### src/rtl/fetch_buffer.sv
// Fetch-to-decode decoupling queue: 2 in / 2 out per cycle, two threads, per-thread squash.
// Latency: 1 cycle (enqueue edge, then visible); outputs are combinational from storage.
// Backpressure: stall comes from registered occupancy only; a dead entry drains without id_ready.
module fetch_buffer #(
  parameter int DEPTH   = 8,
  parameter int ENTRY_W = 226
) (
  input  logic                     clock,
  input  logic                     reset_n,
  input  logic [1:0]               if_valid,
  input  logic [2*ENTRY_W-1:0]     if_entry,
  input  logic [1:0]               flush,
  input  logic [1:0]               id_ready,
  output logic [1:0]               stall,
  output logic [1:0]               out_valid,
  output logic [2*ENTRY_W-1:0]     out_entry,
  output logic [$clog2(DEPTH):0]   count
);

  localparam int PW = $clog2(DEPTH);
  localparam int CW = PW + 1;

  // Storage: payload has no reset; the live bits and pointers decide what is meaningful.
  logic [ENTRY_W-1:0] mem_q [DEPTH];
  logic [DEPTH-1:0]   live_q, live_d;
  logic [PW-1:0]      head_q, head_d;
  logic [PW-1:0]      tail_q, tail_d;
  logic [CW-1:0]      count_q, count_d;

  logic [CW-1:0]      free;
  logic [1:0]         acc;      // input slot k is written this cycle
  logic [1:0]         occ;      // output slot k holds an entry (live or dead)
  logic [1:0]         eff;      // output slot k is live and not being squashed now
  logic [1:0]         deq;      // output slot k retires this cycle
  logic [1:0]         n_enq;
  logic [1:0]         n_deq;
  logic [ENTRY_W-1:0] in_e  [2];
  logic [ENTRY_W-1:0] rd_e  [2];
  logic [PW-1:0]      rd_idx[2];
  logic [PW-1:0]      wr_idx[2];
  logic [1:0]         in_tid;
  logic [1:0]         rd_tid;

  // Per-slot decode of the input and output windows, stall and dequeue decisions.
  always_comb begin
    free      = CW'(DEPTH) - count_q;
    stall[0]  = free < CW'(1);
    stall[1]  = free < CW'(2);
    out_entry = '0;
    for (int k = 0; k < 2; k++) begin
      in_e[k]   = if_entry[k*ENTRY_W +: ENTRY_W];
      in_tid[k] = in_e[k][ENTRY_W-1];
      // A slot written while its stall bit is set would overflow, so it is dropped.
      acc[k]    = if_valid[k] && !flush[in_tid[k]] && !stall[k];
      rd_idx[k] = head_q + PW'(k);
      rd_e[k]   = mem_q[rd_idx[k]];
      rd_tid[k] = rd_e[k][ENTRY_W-1];
      occ[k]    = count_q > CW'(k);
      eff[k]    = occ[k] && live_q[rd_idx[k]] && !flush[rd_tid[k]];
      out_valid[k] = eff[k];
      if (occ[k]) out_entry[k*ENTRY_W +: ENTRY_W] = rd_e[k];
    end
    // Holes in the input are compacted: slot1 lands right after slot0 only if slot0 was taken.
    wr_idx[0] = tail_q;
    wr_idx[1] = tail_q + PW'(acc[0]);
    // Dead (or being-squashed) entries retire without waiting for decode.
    deq[0] = occ[0] && (!eff[0] || id_ready[0]);
    deq[1] = deq[0] && occ[1] && (!eff[1] || id_ready[1]);
    n_enq  = {1'b0, acc[0]} + {1'b0, acc[1]};
    n_deq  = {1'b0, deq[0]} + {1'b0, deq[1]};
  end

  // Next-state for pointers, occupancy and live bits, including squash.
  always_comb begin
    live_d = live_q;
    for (int i = 0; i < DEPTH; i++) begin
      if (flush[mem_q[i][ENTRY_W-1]]) live_d[i] = 1'b0;
    end
    for (int k = 0; k < 2; k++) begin
      if (acc[k]) live_d[wr_idx[k]] = 1'b1;
    end
    head_d  = head_q + PW'(n_deq);
    tail_d  = tail_q + PW'(n_enq);
    count_d = count_q + CW'(n_enq) - CW'(n_deq);
    // Squashing both threads kills everything, so skip the drain entirely.
    if (&flush) begin
      head_d  = tail_q;
      tail_d  = tail_q;
      count_d = '0;
      live_d  = '0;
    end
  end

  // Control state register.
  always_ff @(posedge clock or negedge reset_n) begin
    if (!reset_n) begin
      head_q  <= '0;
      tail_q  <= '0;
      count_q <= '0;
      live_q  <= '0;
    end else begin
      head_q  <= head_d;
      tail_q  <= tail_d;
      count_q <= count_d;
      live_q  <= live_d;
    end
  end

  // Payload write at the compacted tail positions.
  always_ff @(posedge clock) begin
    for (int k = 0; k < 2; k++) begin
      if (acc[k]) mem_q[wr_idx[k]] <= in_e[k];
    end
  end

  assign count = count_q;

endmodule

### config.mk
export PLATFORM = asap7
export DESIGN_NAME = fetch_buffer
export DESIGN_NICKNAME = d
export VERILOG_FILES = /design/src/rtl/fetch_buffer.sv
export SDC_FILE = /design/constraint.sdc
export NUM_CORES = 2
export LEC_CHECK = 0
export BUFFER_PORTS_ARGS = -buffer_cell BUFx4_ASAP7_75t_R
export CORE_MARGIN = 1
export CORE_UTILIZATION = 45
export CORNER = WC
export CTS_BUF_LIST = BUFx2_ASAP7_75t_R
export DETAILED_ROUTE_END_ITERATION = 10
export GPL_ROUTABILITY_DRIVEN = 0
export PLACE_DENSITY = 0.67
export SLEW_MARGIN = 0
export SYNTH_ARGS = -nofsm -noshare
export SYNTH_HDL_FRONTEND = slang
export SYNTH_SLANG_ARGS = --single-unit
### constraint.sdc
# times in ps, capacitances in fF
create_clock -name clock -period 720 [get_ports clock]
set_input_delay 36 -clock clock [delete_from_list [all_inputs] [get_ports clock]]
set_output_delay 36 -clock clock [all_outputs]
set_load 2 [all_outputs]
Yosys cells after proc, flatten, opt, wreduce, memory -nomap -nowiden. Memories as Yosys holds them, arrays and structs flattened. Cells that the tools add are included.

Shifts and indexed selects: 0. Equal/unequal tests: 0. Divide/modulo/power cells: 0. Magnitude comparators: 22. Bitwise logic cells: 2. Multiply operators: 0. Multiplexer cells: 51. Reduce and logical (&&, ||, !) cells: 24. Add/sub/neg operators: 9.

Operators with widths (number): 226-bit 2-to-1 mux (2); 1-bit 2-to-1 mux (40); 1-bit by 2-bit less-than comparator with 1-bit output, second input constant (12); 8-bit 2-to-1 mux (3); 3-bit by 4-bit less-than comparator with 1-bit output, second input constant (4); 8-bit OR (2); 1-bit logical AND (13); 4-bit by 1-bit > comparator with 1-bit output, second input constant (2); 1-bit zero test (8); 3-bit by 2-bit adder with 3-bit output (2); 1-bit binary-select mux with 3-bit select (2); 1-bit demux with 3-bit select (2); 3-bit by 1-bit greater-or-equal comparator with 1-bit output, second input constant (2); 1-bit by 1-bit adder with 2-bit output (2); 4-bit by 2-bit adder with 4-bit output (1); 4-bit by 1-bit less-than comparator with 1-bit output, second input constant (1); 4-bit by 2-bit less-than comparator with 1-bit output, second input constant (1); 4-bit 2-to-1 mux (1); 4-bit by 2-bit subtractor with 4-bit output (1); 4-bit subtractor, first input constant (1); 3-bit by 1-bit adder with 3-bit output (1); 3-bit by 1-bit adder with 3-bit output, second input constant (1); 3-bit 2-to-1 mux (1); 1-bit logical OR (2); 2-bit AND reduction (1).

Memories: 1. Memory bits (writable): 1808. Memory bits (read-only): 0. Output and inout port bits: 460. Latch bits: 0. Logic and storage cells: 113. Bits in registers: 18.

Memory list: mem_q (depth 8, bits a word 226, read ports 10, clocked after Yosys merged registers in 0, wr ports 2, RTL line 24) `logic [ENTRY_W-1:0] mem_q [DEPTH];`.

Depth between registers and ports, before layout.
Depth after elaboration: 13. Mapped depth: 16. Mapped depth without buffers: 13.

Least setup slack after synthesis. OpenSTA, ideal clock, no wires.

Kind: register -> register. Start point: register head_q[1]. End point: register count_q[3], in the netlist count[3]. Cell stages (with the launch flop): 17. Period minus slack after synthesis: 742.1 ps. Data arrival time: 708.1 ps. Setup time: 34.0 ps. Path slack: -22.1 ps. Path through: DFFASRHQNx1 > BUFx2 > BUFx2 > NAND2x1 > BUFx2 > OAI22x1 > OA21x2 > OAI21x1 > AND3x1 > BUFx2 > OA21x2 > XNOR2x2 > FAx1 > INVx1 > FAx1 > XNOR2x2 > AND2x2.

Cells in the longest elaborated chain, start to end: 13. Elaborated cells on any way between the ends: 26.

Ends and longest elaborated chain: start, declared (RTL line 26) `logic [PW-1:0] head_q, head_d;`; start signal, assigned (RTL line 97) `head_q <= '0;`; start signal, assigned (RTL line 102) `head_q <= head_d;`; parallel branches: the longest is 10 deep, another holds memory read 8 x 226 bit; 1-bit by 1-bit adder with 2-bit output (*) (RTL line 70) `n_deq = {1'b0, deq[0]} + {1'b0, deq[1]};`; 4-bit by 2-bit subtractor with 4-bit output (*) (RTL line 84) `count_d = count_q + CW'(n_enq) - CW'(n_deq);`; 4-bit 2-to-1 mux (*) (RTL line 86) `if (&flush) begin`; net count_d[3] (RTL line 28) `logic [CW-1:0] count_q, count_d;`; end signal, assigned (RTL line 104) `count_q <= count_d;`; end, declared (RTL line 28).

Mark *: on every way through the listed nets, which the timed path passes. The select of a mux whose other input is x is not followed. A chain may end at the register's enable or synchronous reset.

Worst setup path after layout.
Start point: register head_q[2]. End point: output port out_entry[205].

Cells in the longest elaborated chain, start to end: 2.

Ends and longest elaborated chain: memory read 8 x 226 bit; 226-bit 2-to-1 mux (RTL line 61) `if (occ[k]) out_entry[k*ENTRY_W +: ENTRY_W] = rd_e[k];`; end, declared (RTL line 16) `output logic [2*ENTRY_W-1:0] out_entry,`.

No other way between the ends.

==> results summary <==
The flow ran to the end, but the final reports show violations. The checks that failed: max-slew violations, negative setup slack. The die outline width came out at 61.7 µm.

The maximum clock rate is 1050 MHz. The worst setup path is of the reg -> out kind. The filler cell count in the final layout is 15,788. The worst setup path is launched from a register.

The post-synthesis cell count came out at 12,642. The delay of the slowest critical-path stage came out at 119 ps. For the worst-skew pair, the clock arrives at the later sink with an insertion delay of 289 ps. The slowest stage of the critical path is the OA211x2_ASAP7_75t_R cell. The tool flagged a number of max-cap violations equal to 0.

The number of warning messages in the yosys log is 1. The average size of a mapped cell is 0.127 µm². The synthesized netlist contains 43 unique library cells.

The first detailed-routing pass took 6 iterations. After legalization and detailed placement, the total HPWL measured 35,500 µm. The leakage dissipation is 23,600 nW. The first-pass GRT wire length came out at 87,300 µm. The CTS root buffer is BUFx2_ASAP7_75t_R.

The overall routed net length came out at 67,600 µm. The die covers 3810 µm². The number of antenna diodes in the final layout is 0. The length of routed M4 wiring is 13,800 µm. The buffer levels on the longest clock path is 4. Summing every instance area after synthesis gives 1600 µm².

The worst setup path is captured at an output port. The max-slew violation total from the final report is 41. The floorplan step defined a core boundary enclosing 3540 µm². The number of buffers and inverters on the critical path is 5. Row generation in the floorplan step produced 220 rows.

The routed design uses 31,400 µm of M3 wire. The total grt overflow is 0. The worst-path maximum fanout is 100. The starting density of the core is 45.3%. The worst hold path belongs to the class in -> reg. Once routing completed, OpenROAD measured the worst setup slack at -234 ps. The final clock period utilization by the worst path came out at 132%.

The wire length per cell came out at 3.70 µm. The via count of the first global-routing pass came out at 136,952. The top-level I/O count came out at 920. The setup TNS after final layout is -89,417 ps.

The pin count of the biggest net entering global routing came out at 106. The required arrival time at the worst endpoint is 684 ps. For the finished layout, the period the worst path requires is 954 ps. The number of setup violations in the final report came out at 1,060. The number of nets in the final layout is 17,861. Walking the worst path, the cells encountered are BUFx6f -> BUFx3 -> BUFx16f -> BUFx24 -> OA211x2 -> OAI21x1 -> AND3x1 -> BUFx4. The count of vias placed by the detailed router came out at 168,852. The slew at the pin closest to its max-slew limit is 359 ps. The violation count after the first detailed-route iteration is 7,225.

The arrival time of the worst setup path is 918 ps. The detailed-route DRC error count came out at 0. The worst hold slack across all endpoints is 42.3 ps. The number of synthesized register bits came out at 1,826. The clock sink total came out at 1,826. Counting the buffers created by CTS gives 347. The fraction of final layout cells with drive strength greater than 1 came out at 52.4%.

The detailed router put a total of 18,800 µm of wire on M2. The H-tree generated during clock tree synthesis spans 5 levels. The share of async-settable or async-resettable flops after synthesis is 0.986%. The cell count after placement is 13,203. Clock-pin slew was measured on the worst setup and hold paths at 39 ps. The worst IR drop on VDD is 7.27 mV. The total power after layout came out at 21.0 mW. The most used flip-flop cell after synthesis is DFFHQNx1_ASAP7_75t_R. The hold violation count in the final report came out at 0. The total global-route track usage is 18.5%. The antenna violation net count after detailed routing came out at 0. The die is 61.7 µm tall. From synthesis to final layout, the design area changed by 28.9%. In the routed layout, each cell is associated on average with a via count of 9.23. The kind of cell adding the most delay to the critical path is buffers and inverters. The headroom to the max-slew limit came out at -12.1%. The sequential area share after synthesis is 33.3%. The maximum clock skew at final layout is 39.6 ps.

The CTS tree is built. The power density of the placed cells came out at 10,100 nW/µm². Setup repair after global routing could not meet its margin everywhere. During placement, the flow inserted port buffers numbering 919. The non-filler instance count after layout came out at 18,286. The worst slack at placement came out at -14.6 ps.
[per-layer routing]
layer  vias to the layer above  track usage [%]  share of wire (%)
M2                       87059             40.9                 28
M5                          96             5.38                5.1
M6                          16            0.139               0.15
M7                           -           0.0920              0.047
M1                       55870                -                  -
M4                        3372             7.54                 20
M3                       22439             36.8                 46
[power by group]
part | switching (mW) | total, mW | internal [mW]
logic | 6.27 | 13.7 | 7.37
registers | 1.15 | 5.76 | 4.60
clock network | 0.972 | 1.54 | 0.565
total | 8.39 | 21.0 | 12.5
[cell usage in the layout (no fill, tap or decap), types with 70 or more instances in the layout]
master                count
OR2x2_ASAP7_75t_R       411
AND2x2_ASAP7_75t_R      432
BUFx5_ASAP7_75t_R        70
AOI21x1_ASAP7_75t_R     226
AO22x1_ASAP7_75t_R      253
OA222x2_ASAP7_75t_R     417
AND3x1_ASAP7_75t_R      232
OR3x1_ASAP7_75t_R       253
NAND2x1_ASAP7_75t_R     932
BUFx6f_ASAP7_75t_R      226
OAI21x1_ASAP7_75t_R     238
BUFx4_ASAP7_75t_R       876
BUFx3_ASAP7_75t_R        77
DFFHQNx1_ASAP7_75t_R   1808
INVx1_ASAP7_75t_R       953
BUFx12f_ASAP7_75t_R      86
AO221x1_ASAP7_75t_R    1357
NOR2x1_ASAP7_75t_R     1369
OA211x2_ASAP7_75t_R    1351
AO21x1_ASAP7_75t_R      698
BUFx2_ASAP7_75t_R      4983
[what timing repair did]
| item | in CTS | in global routing |
|---|---|---|
| setup buffers | 0 | 49 |
| gates resized for setup | 293 | 393 |
| setup endpoints to repair | 456 | 983 |
| cloned | 22 | 84 |
| hold buffers | 2763 | 1588 |
| pin swaps | 9 | 64 |
| endpoints found under the hold margin | 1844 | 1228 |
[cell usage after synthesis (226+ instances only)]
master                number  area share, %
AND2x2_ASAP7_75t_R       438            2.4
AND3x1_ASAP7_75t_R       255            1.4
AO21x1_ASAP7_75t_R       700            3.8
AO221x1_ASAP7_75t_R     1357             12
AO22x1_ASAP7_75t_R       259            2.1
AOI21x1_ASAP7_75t_R      226            1.6
BUFx2_ASAP7_75t_R       1444            6.6
DFFHQNx1_ASAP7_75t_R    1808             33
INVx1_ASAP7_75t_R        956            2.6
NAND2x1_ASAP7_75t_R      945            5.2
NOR2x1_ASAP7_75t_R      1370            7.5
OA211x2_ASAP7_75t_R     1351            9.8
OA222x2_ASAP7_75t_R      417            4.5
OAI21x1_ASAP7_75t_R      238            1.7
OR2x2_ASAP7_75t_R        411            2.2
OR3x1_ASAP7_75t_R        253            1.4
[flip-flops by register name, summed over array words and instances (netlist names)]
| register | flops |
|---|---|
| mem_q | 1808 |
| count | 4 |
| tail_q | 3 |
| live_q | 8 |
| head_q | 3 |
[cell families (layout without fill, tap and decap cells)]
family                   Yosys count  after routing  synth area share, %
buffers and inverters           2501           7466                 9.92
AND/OR/NAND/NOR                 3691           3691                 20.2
flip-flops                      1826           1826                 33.3
other                              1             18              0.00273
adder cells (fa/ha/maj)            4              4               0.0509
AO/OA/AOI/OAI                   4607           4607                 36.4
XOR/XNOR                          12             12                0.120
[worst paths after layout]
check / cells after the start / end / slack (ps) / startpoint
max: 8 / out_entry[205] / -234 / head_q[2]
min: 10 / mem_q[7][98] / 42 / if_entry[324]
max reg2reg: 18 / count[3] / -100 / head_q[0]
min reg2reg: 1 / mem_q[3][149] / 82 / mem_q[3][149]
max in group asynchronous: 13 / head_q[2] / 586 / reset_n
min in group asynchronous: 13 / count[2] / 56 / reset_n
[final cells by class]
cell class / instances / area [µm²] / area share, %
Multi-Input combinational cell: 8314 / 913 / 44.2
Sequential cell: 1826 / 534 / 25.8
Timing Repair Buffer: 5932 / 515 / 24.9
Inverter: 958 / 42.3 / 2.05
Clock buffer: 496 / 36.2 / 1.75
Tap cell: 662 / 19.3 / 0.934
Clock inverter: 80 / 6.04 / 0.292
Tie cell: 18 / 0.787 / 0.0381
[through the flow]
stage / area, µm² / util, %
after floorplan: 1600 / -
after global placement: 1660 / 46.7
after detailed placement: 1660 / 46.7
after CTS: 1910 / 54.0
after global routing: 2070 / 58.3
final: 2070 / 58.3
[worst register-to-register path, delay by kind of cell (launching register included)]
kind | cells | stage delay [ps]
AO/OA/AOI/OAI | 3 | 159
XOR/XNOR | 2 | 89
adder cells (fa/ha/maj) | 2 | 80
buffers and inverters | 6 | 200
flip-flops | 1 | 100
AND/OR/NAND/NOR | 5 | 173
Power figures use the tool's default switching activity.
